===== config.mk =====
export PLATFORM = asap7
export DESIGN_NAME = pipe_issue_ctrl
export DESIGN_NICKNAME = d
export VERILOG_FILES = /design/src/rtl/pipe_issue_ctrl.sv
export SDC_FILE = /design/constraint.sdc
export NUM_CORES = 1
export LEC_CHECK = 0
export BUFFER_PORTS_ARGS = -buffer_cell BUFx2_ASAP7_75t_R
export CORE_AREA = 1 1 13.8 14
export CORNER = TC
export CTS_CLUSTER_SIZE = 16
export DETAILED_ROUTE_END_ITERATION = 6
export DIE_AREA = 0 0 14.8 15
export PLACE_DENSITY = 0.56
export REMOVE_ABC_BUFFERS = 1
export SLEW_MARGIN = 15
export SYNTH_ARGS = -nofsm -noshare
export SYNTH_HDL_FRONTEND = slang
export SYNTH_SLANG_ARGS = --single-unit

===== constraint.sdc =====
# times in ps, capacitances in fF
create_clock -name clk -period 699 [get_ports clk]
set_clock_uncertainty 10 [all_clocks]
set_input_delay 69.9 -clock clk [delete_from_list [all_inputs] [get_ports clk]]
set_output_delay 69.9 -clock clk [all_outputs]
set_load 3 [all_outputs]

===== src/rtl/pipe_issue_ctrl.sv =====
// rtl/pipe_issue_ctrl.sv - issue controller for a fixed-latency wave-pipelined datapath
// Tokens track wavefronts; credits reserve FIFO space at issue so a capture never overflows.
module pipe_issue_ctrl #(
  parameter int IN_W  = 27,
  parameter int OUT_W = 6,
  parameter int LAT   = 9,
  parameter int II    = 1,
  parameter int DEPTH = 4
) (
  input  logic             clk,
  input  logic             rst,
  input  logic             i_in_valid,
  output logic             o_in_ready,
  input  logic [IN_W-1:0]  i_in_data,
  output logic [IN_W-1:0]  o_dp_in,
  input  logic [OUT_W-1:0] i_dp_out,
  output logic             o_out_valid,
  input  logic             i_out_ready,
  output logic [OUT_W-1:0] o_out_data,
  output logic             o_busy
);
  localparam int CW  = $clog2(DEPTH + 1);
  localparam int CW1 = CW + 1;
  localparam int AW  = (DEPTH > 1) ? $clog2(DEPTH) : 1;
  localparam int GW  = (II > 1) ? $clog2(II) : 1;

  localparam logic [CW1-1:0] DEPTH_C  = CW1'(DEPTH);
  localparam logic [GW-1:0]  GAP_LOAD = GW'(II - 1);
  localparam logic [AW-1:0]  LAST_PTR = AW'(DEPTH - 1);

  logic [IN_W-1:0]  r_dp_in;
  logic [LAT-1:0]   r_tok_sr;
  logic [CW-1:0]    r_inflight;
  logic [CW-1:0]    r_occ;
  logic [GW-1:0]    r_gap;
  logic [AW-1:0]    r_wr_ptr;
  logic [AW-1:0]    r_rd_ptr;
  logic [OUT_W-1:0] r_mem [DEPTH];

  logic           w_accept;
  logic           w_capture;
  logic           w_pop;
  logic [LAT-1:0] w_tok_nxt;
  logic [CW-1:0]  w_inflight_nxt;
  logic [CW-1:0]  w_occ_nxt;
  logic [CW1-1:0] w_credit;

  function automatic logic [AW-1:0] ptr_inc(input logic [AW-1:0] p);
    return (p == LAST_PTR) ? '0 : p + AW'(1);
  endfunction

  // Ready is a pure function of registered state; a same-edge pop cannot free a credit early.
  assign w_credit    = DEPTH_C - {1'b0, r_inflight} - {1'b0, r_occ};
  assign o_in_ready  = (w_credit != '0) && (r_gap == '0);
  assign w_accept    = i_in_valid && o_in_ready;
  assign w_capture   = r_tok_sr[LAT-1];
  assign o_out_valid = (r_occ != '0);
  assign w_pop       = o_out_valid && i_out_ready;
  assign o_out_data  = r_mem[r_rd_ptr];
  assign o_busy      = (r_inflight != '0) || (r_occ != '0);
  assign o_dp_in     = r_dp_in;

  always_comb begin
    w_tok_nxt    = r_tok_sr << 1;
    w_tok_nxt[0] = w_accept;

    w_inflight_nxt = r_inflight;
    case ({w_accept, w_capture})
      2'b10:   w_inflight_nxt = r_inflight + CW'(1);
      2'b01:   w_inflight_nxt = r_inflight - CW'(1);
      default: w_inflight_nxt = r_inflight;
    endcase

    w_occ_nxt = r_occ;
    case ({w_capture, w_pop})
      2'b10:   w_occ_nxt = r_occ + CW'(1);
      2'b01:   w_occ_nxt = r_occ - CW'(1);
      default: w_occ_nxt = r_occ;
    endcase
  end

  always_ff @(posedge clk or posedge rst) begin
    if (rst) begin
      r_dp_in    <= '0;
      r_tok_sr   <= '0;
      r_inflight <= '0;
      r_occ      <= '0;
      r_gap      <= '0;
      r_wr_ptr   <= '0;
      r_rd_ptr   <= '0;
    end else begin
      r_tok_sr   <= w_tok_nxt;
      r_inflight <= w_inflight_nxt;
      r_occ      <= w_occ_nxt;
      if (w_accept) begin
        r_dp_in <= i_in_data;
        r_gap   <= GAP_LOAD;
      end else if (r_gap != '0) begin
        r_gap <= r_gap - GW'(1);
      end
      if (w_capture) r_wr_ptr <= ptr_inc(r_wr_ptr);
      if (w_pop)     r_rd_ptr <= ptr_inc(r_rd_ptr);
    end
  end

  // Storage needs no reset: occupancy alone decides what is visible.
  always_ff @(posedge clk) begin
    if (w_capture) r_mem[r_wr_ptr] <= i_dp_out;
  end

endmodule


# After elaboration in Yosys (flattened, before gate mapping)
# Memories as Yosys holds them, arrays and structs flattened.
# Index checks and enable logic that the tools add are counted.
[op_classes]
reduce_logical = 9
bitwise = 1
mul = 0
magnitude_cmp = 0
n_addsub = 9
eq_ne = 6
shifts = 0
mux = 8
n_div = 0
[ops]
columns = ["op", "count"]
rows = [
  ["3-bit case mux with 2 select lines", 2],
  ["2-bit == test (second input constant)", 4],
  ["3-bit by 1-bit adder with 3-bit output (second input constant)", 2],
  ["3-bit nonzero test", 2],
  ["3-bit by 1-bit subtractor with 3-bit output (second input constant)", 2],
  ["2-bit by 1-bit adder with 2-bit output (second input constant)", 2],
  ["2-bit by 1-bit == test with 1-bit output (second input constant)", 2],
  ["1-bit 2-to-1 mux", 4],
  ["2-bit 2-to-1 mux", 2],
  ["2-bit nonzero test", 2],
  ["4-bit nonzero test", 1],
  ["3-bit by 3-bit subtractor with 4-bit output (first input constant)", 1],
  ["4-bit by 3-bit subtractor with 4-bit output", 1],
  ["1-bit logical AND", 3],
  ["1-bit logical OR", 1],
  ["1-bit NOT", 1],
  ["1-bit subtractor (second input constant)", 1],
]
[word_totals]
rom_bits = 0
input_bits = 37
mem_count = 1
ram_bits = 24
latch_bits = 0
word_cells = 41
register_bits = 47
output_inout_bits = 36
[mem_list]
columns = ["name", "depth", "width", "read_ports", "rd_clocked_by_memory_dff", "wr", "line", "rtl"]
rows = [
  ["r_mem", 4, 6, 1, 0, 1, "38", "logic [OUT_W-1:0] r_mem [DEPTH];"],
]

# Longest topological paths before layout
# Gate-level depths: netlist of run 1.
[depth]
depth_word = 7
ltp_mapped = 9
ltp_nobuf = 7

# Worst setup path after synthesis of run 1
# No wires, ideal clock.
[synth_path]
path_kind = "reg2reg"
from = "register r_occ[0]"
to = "register r_inflight[2]"
required_time_ps = 661.2
arrival_time_ps = 271.3
stages_incl_launch_ff = 8
slack_ps = 389.9
synth_period_minus_slack_ps = 309.1
setup_ps = 27.8
n_path_buf = 1
cell_sequence = "DFFASRHQNx1 > AND2x4 > AND5x1 > OR2x2 > OR3x2 > BUFx6f > AO32x1 > XNOR2x1"
[synth_via]
elab_chain_len = 6
word_cells_on_any_way = 8
classes_between = "1 x add/sub; 2 x eq/ne; 1 x mux; 4 x reduce/logical"
[synth_rtl]
columns = ["item", "line", "rtl"]
rows = [
  ["from (decl)", "34", "logic [CW-1:0] r_occ;"],
  ["from (signal assigned)", "94", "r_occ <= w_occ_nxt;"],
  ["4-bit by 3-bit subtractor with 4-bit output *", "53", "assign w_credit = DEPTH_C - {1'b0, r_inflight} - {1'b0, r_occ};"],
  ["4-bit nonzero test *", "54", "assign o_in_ready = (w_credit != '0) && (r_gap == '0);"],
  ["1-bit logical AND *", "54", ""],
  ["1-bit logical AND *", "55", "assign w_accept = i_in_valid && o_in_ready;"],
  ["2-bit by 1-bit == test with 1-bit output / 2-bit == test (equally long branches)", "68", "case ({w_accept, w_capture})"],
  ["3-bit case mux with 2 select lines / 2-bit nonzero test (equally long branches)", "n/a", ""],
  ["to (signal assigned)", "93", "r_inflight <= w_inflight_nxt;"],
  ["to (decl)", "33", "logic [CW-1:0] r_inflight;"],
]
# Mark *: on every way between the ends. The rest lies on a longest branch, timed or not.
# A chain may end at the register's enable or synchronous reset.

# Worst setup path in the final report of run 1
[layout_path]
from = "register r_occ[0]"
to = "register r_inflight[1]"
# Same word-level chain as after synthesis.

==> flow_summary.json, run 1 <==
{
  "syn_inst": 330,
  "comb_power_share_pct": 44.6,
  "syn_avg_cell_area_sq_um": 0.141,
  "crit_fanout": 31,
  "stdcell_area_sq_um": 56.6,
  "fin_crit_ps": 423,
  "cp_cell_sequence": "AND2x4 > AND5x1 > OR2x2 > OR3x2 > INVx2 > AND4x1 > OR3x1",
  "clock_path_buffers": 2,
  "cp_top_family": "simple AND/OR/NAND/NOR gates",
  "portBuffers": 72,
  "power.density_nw_per_um2": 10600,
  "grt_max_degree": 47,
  "p_clk_share_pct": 13.5,
  "finalHoldViolCount": 0,
  "tightest_slew_ps": 224,
  "die_width_um": 14.8,
  "gp_congestion": 0.550,
  "r2r_start": "r_occ[0]$_DFFE_PP0P_",
  "crit_path_start_kind": "register",
  "async_flop_share_pct": 65.7,
  "synth.distinct_cells": 29,
  "swShare_pct": 36.0,
  "place_ws_ps": 287,
  "clock.fmax_ghz": 2.36,
  "min_to": "r_mem[1][4]$_DFFE_PP_",
  "path_clk_slew_ps": 22,
  "maxCapViolCount": 0,
  "num_rows": 47,
  "synth_seq_cells": 70,
  "rsz0062_at_grt": "false",
  "max_stage_delay_ps": 86,
  "drtPass1Iterations": 4,
  "drtIter0Drc": 90,
  "yosysSeqAreaShare_pct": 52.5,
  "vdd_ir_drop_max_uv": 1700,
  "synth_area_leader_cell": "DFFASRHQNx1",
  "final-max-slew-violation-count": 0,
  "fin_nets": 478,
  "setup_tns_ps": 0,
  "clk_latency_ps": 62,
  "min_from": "i_dp_out[4]",
  "design.die.area_sq_um": 222,
  "wl_per_cell_um": 1.60,
  "ant_nets": 0,
  "cts.sinks": 70,
  "numCtsBuffers": 9,
  "path_buf_inv": 1,
  "internal_power_uw": 384,
  "dp_hpwl_um": 623,
  "htree_levels": 3,
  "fin_ws_ps": 276,
  "rr_worst_depth": 7,
  "yosysWarnings": 1,
  "fin_crit_sh_pct": 60.6,
  "core_area_sq_um": 162,
  "leakagePower_uw": 0.0380,
  "cts_resized": 0,
  "end_kind": "register",
  "setup.worst_path.class": "reg2reg",
  "drc": 0,
  "hp-class": "in2reg",
  "cts_tree": "done",
  "syn-cell-area_sq_um": 46.5,
  "setup_viol": 0,
  "worst_slew_margin_rel_pct": 30.0,
  "synth_area_leaders": "DFFASRHQNx1, DFFHQNx1, OA21x2",
  "yosys.area.top_type_share_pct": 37.5,
  "power.switching_uw": 216,
  "vias": 3035,
  "final_core_util_pct": 35.0,
  "first_global_vias": 2909,
  "drive_above_1_share_pct": 39.5,
  "whs_path_depth": 2,
  "ctsHoldBuffers": 0,
  "cp_slowest_cell": "DFFASRHQNx1",
  "boundaryPins": 73,
  "n_antenna_cell": 0,
  "cp.arrival_ps": 458,
  "cts_setup_buffers": 0,
  "initial_core_util_pct": 28.8,
  "via_per_inst": 5.62,
  "die_h_um": 15,
  "run_status": "finished, final reports clean",
  "track_usage_pct": 5.02,
  "grt_pass1_wl_um": 1400,
  "wl_um": 863,
  "placed_cell_area_sq_um": 54.9,
  "grt_remaining_overflow": 0,
  "nFillCells": 783,
  "r2r_slack_ps": 276,
  "synthFlopType": "DFFASRHQNx1",
  "worstReg2RegEnd": "r_inflight[1]$_DFFE_PP0P_",
  "crit_cells": 7,
  "worstPathRequired_ps": 734,
  "share_seq_of_total_power_pct": 42.0,
  "syn_to_final_growth_pct": 21.6,
  "cts-root-buf": "BUFx4"
}
==> how the worst max path moves through the flow <==
stage	end	slack [ps]	from
after floorplan	r_inflight[1]$_DFFE_PP0P_	328	r_occ[0]$_DFFE_PP0P_
after global routing	r_inflight[1]$_DFFE_PP0P_	258	r_occ[0]$_DFFE_PP0P_
after global placement	r_inflight[1]$_DFFE_PP0P_	292	r_occ[0]$_DFFE_PP0P_
after CTS	o_out_data[4]	282	r_rd_ptr[0]$_DFFE_PP0P_
final	r_inflight[1]$_DFFE_PP0P_	276	r_occ[0]$_DFFE_PP0P_
after detailed placement	r_inflight[1]$_DFFE_PP0P_	287	r_occ[0]$_DFFE_PP0P_
==> cell usage after synthesis (all sizes together) (2+ instances only) <==
cell type  count
OR3            7
DFFASRHQN     46
INV           63
NOR2          25
DFFHQN        24
AND3           8
AND2           5
OA21          35
XOR2           2
AND5           3
OR2           28
OA211          7
BUF           17
XNOR2          8
NAND2         16
AO21          31
==> layer usage <==
metal	global-route usage, %	wire (um)
M3	8.50	374
M4	3.36	98
M7	0	0
M5	1.60	25
M2	11.5	365
M6	0	0
==> sequential cells by signal, indices dropped and copies added, names as in the netlist <==
register and flops:
o_dp_in 27, r_inflight 3, r_mem 24, r_occ 3
r_rd_ptr 2, r_tok_sr 9, r_wr_ptr 2
==> power groups by stage <==
stage               sequential [uW]  clock, uW  combinational (uW)
global placement                255          0                 268
detailed placement              256          0                 269
global route                    257       86.5                 283
CTS                             252       82.8                 270
floorplan                       250          0                 213
finish                          252       80.9                 267
==> cell families (layout without fill, tap and decap cells) <==
kind of cell           after synthesis  in the layout  share of synthesized area [%]
buffers and inverters               80            151                           9.44
AND/OR/NAND/NOR                     93             93                           18.2
AO/OA/AOI/OAI                       76             76                           16.2
other                                1             46                         0.0940
XOR/XNOR                            10             10                           3.48
flip-flops                          70             70                           52.5
==> cell type report <==
class / instances / area [sq um] / share of cell area [%]
Tap cell: 94 / 2.74 / 4.85
Timing Repair Buffer: 72 / 5.25 / 9.28
Clock inverter: 2 / 0.160 / 0.284
Tie cell: 46 / 2.01 / 3.56
Clock buffer: 14 / 1.55 / 2.73
Sequential cell: 70 / 24.4 / 43.2
Inverter: 63 / 2.78 / 4.92
Multi-Input combinational cell: 179 / 17.6 / 31.2
==> stage by stage <==
step                power (uW)  std cells  hold slack [ps]
finish                     600        540             22.0
global route               626        540             17.0
CTS                        605        540             20.3
detailed placement         525        524             37.4
global placement           523        524             37.6
floorplan                  462        358             36.6
==> cells in the final DEF, fill, tap and decap left out, types with 4 or more instances in the layout <==
cell	Yosys	layout
OA211x2	7	7
BUFx2	11	75
DFFHQNx1	24	24
NOR2x1	25	25
XNOR2x2	7	7
BUFx4	0	9
INVx1	62	61
OA21x2	35	35
TIEHIx1	1	46
AND2x2	4	4
AND3x1	8	8
DFFASRHQNx1	46	46
OR2x2	28	28
NAND2x1	16	16
OR3x1	6	6
AO21x1	31	31
Note: power is estimated with default switching activity, not from simulation.
==> run 2, diff against run 1 <==
- clock period: 699 -> 420 ps (I/O delays scaled with it)
==> run 2 against run 1 <==
Effect of this change:
- combinational power increased by 72%
- design area is 1.6% higher
- die area unchanged
- sequential power increased by 61%
- setup slack got worse by 200 ps
- critical path depth unchanged
==> flow_summary.json, run 2 (synthesized netlist as in run 1, its figures left out) <==
{
  "power_uw": 1020,
  "run_status": "finished, final reports clean",
  "finalHoldViolCount": 0,
  "core_area_sq_um": 162,
  "mostFrequentLayoutCells": "BUFx2, INVx1, DFFASRHQNx1, TIEHIx1, OA21x2",
  "grt_pass1_wl_um": 1390,
  "vdd_ir_drop_max_uv": 3050,
  "cp.arrival_ps": 382,
  "ant_nets": 0,
  "initial_core_util_pct": 28.8,
  "numCtsBuffers": 9,
  "clk_latency_ps": 62,
  "grt_max_degree": 47,
  "final-max-slew-violation-count": 0,
  "cts_tree": "done",
  "end_kind": "register",
  "clock_path_buffers": 2,
  "design.die.area_sq_um": 222,
  "drive_above_1_share_pct": 40.5,
  "m4_usage_pct": 3.34,
  "cts_setup_buffers": 0,
  "vias": 3027,
  "setup.worst_path.class": "reg2reg",
  "num_rows": 47,
  "crit_path_start_kind": "register",
  "die_h_um": 15,
  "fin_crit_sh_pct": 82.8,
  "syn_to_final_growth_pct": 23.6,
  "drtIter0Drc": 29,
  "grtUsagem3_pct": 8.42,
  "wl_per_cell_um": 1.56,
  "portBuffers": 72,
  "grt_remaining_overflow": 0,
  "tightest_slew_ps": 205,
  "die_width_um": 14.8,
  "cp_slowest_cell": "DFFASRHQNx1",
  "via_per_inst": 5.52,
  "cts-root-buf": "BUFx4",
  "setup_tns_ps": 0,
  "track_usage_pct": 4.93,
  "final_common_cell": "BUFx2",
  "worstPathRequired_ps": 455,
  "fin_nets": 486,
  "first_global_vias": 2935,
  "cts.sinks": 70,
  "path_clk_slew_ps": 22,
  "drtPass1Iterations": 3,
  "dp_cells": 526,
  "worst_slew_margin_rel_pct": 35.9,
  "cp_cell_sequence": "AND2x4 > AND5x1 > OR2x2 > OR3x2 > INVx2 > AND4x1 > OR3x1",
  "crit_fanout": 30,
  "boundaryPins": 73,
  "n_antenna_cell": 0,
  "layout.cells.non_filler": 548,
  "leakagePower_uw": 0.0392,
  "largest_register_ffs": 27,
  "gp_congestion": 0.552,
  "fin_crit_ps": 348,
  "regArea_sq_um": 24.4,
  "multiInputGateArea_sq_um": 17.6,
  "nFillCells": 779,
  "drc": 0,
  "power.density_nw_per_um2": 17700,
  "max_stage_delay_ps": 87,
  "wl_um": 856,
  "rsz0062_at_grt": "false",
  "top_usage_layer": "M2",
  "htree_levels": 3,
  "setup_viol": 0,
  "use_m2_pct": 11.4,
  "whs_ps": 4.88,
  "maxCapViolCount": 0,
  "hp-class": "in2reg",
  "clock.fmax_ghz": 2.88,
  "dp_hpwl_um": 617
}
run 2: cell count changes in the layout (fill, tap and decap cells not counted):
cell	change
INVx4	-1
BUFx8	+2
BUFx10	+1
BUFx3	+2
BUFx2	+4
run 2: power by group:
part	internal, uW	switching (uW)
Clock	87.2	66.4
Sequential	339	67.6
Combinational	235	224
run 2: timing repair:
action / in CTS / in global routing
hold endpoints to repair: 24 / 0
gates resized for setup: 0 / 0
hold buffers: 6 / 0
run 2: area by class of cell:
type / instances / share of cell area (%)
Timing Repair Buffer: 80 / 10.2
Tap cell: 94 / 4.77
Multi-Input combinational cell: 179 / 30.7
Sequential cell: 70 / 42.5
Tie cell: 46 / 3.50
Clock buffer: 15 / 3.40
Inverter: 63 / 4.84
Clock inverter: 1 / 0.127
run 2: stage by stage:
step	instance area [sq um]	setup slack (ps)	utilization (%)
floorplan	46.9	48.8	-
global placement	55.0	78.2	34.0
detailed placement	55.0	75.5	34.0
CTS	57.5	71.0	35.6
global route	57.5	63.6	35.6
finish	57.5	72.3	35.6
run 2: worst paths after layout:
check | from | end | slack, ps | cells past startpoint
min in group asynchronous | rst | o_dp_in[9]$_DFFE_PP0P_ | 10 | 2
worst min register to register | r_tok_sr[0]$_DFF_PP0_ | r_tok_sr[1]$_DFF_PP0_ | 34 | 1
worst max-delay path | r_occ[0]$_DFFE_PP0P_ | r_inflight[1]$_DFFE_PP0P_ | 72 | 7
worst min-delay path | i_in_data[11] | o_dp_in[11]$_DFFE_PP0P_ | 5 | 3
worst max register to register | r_occ[0]$_DFFE_PP0P_ | r_inflight[1]$_DFFE_PP0P_ | 72 | 7
max in group asynchronous | rst | r_inflight[2]$_DFFE_PP0P_ | 344 | 2
run 2: worst max-delay path: cells and delay by family (launching register included):
kind / cells / cell delay [ps]
AND/OR/NAND/NOR: 6 / 183
buffers and inverters: 1 / 47
flip-flops: 1 / 87
run 2: metal layers:
metal	wire, um	vias up
M1	-	1215
M2	357	1645
M3	376	143
M4	100	24
M5	21	0
M6	0	0
M7	0	-
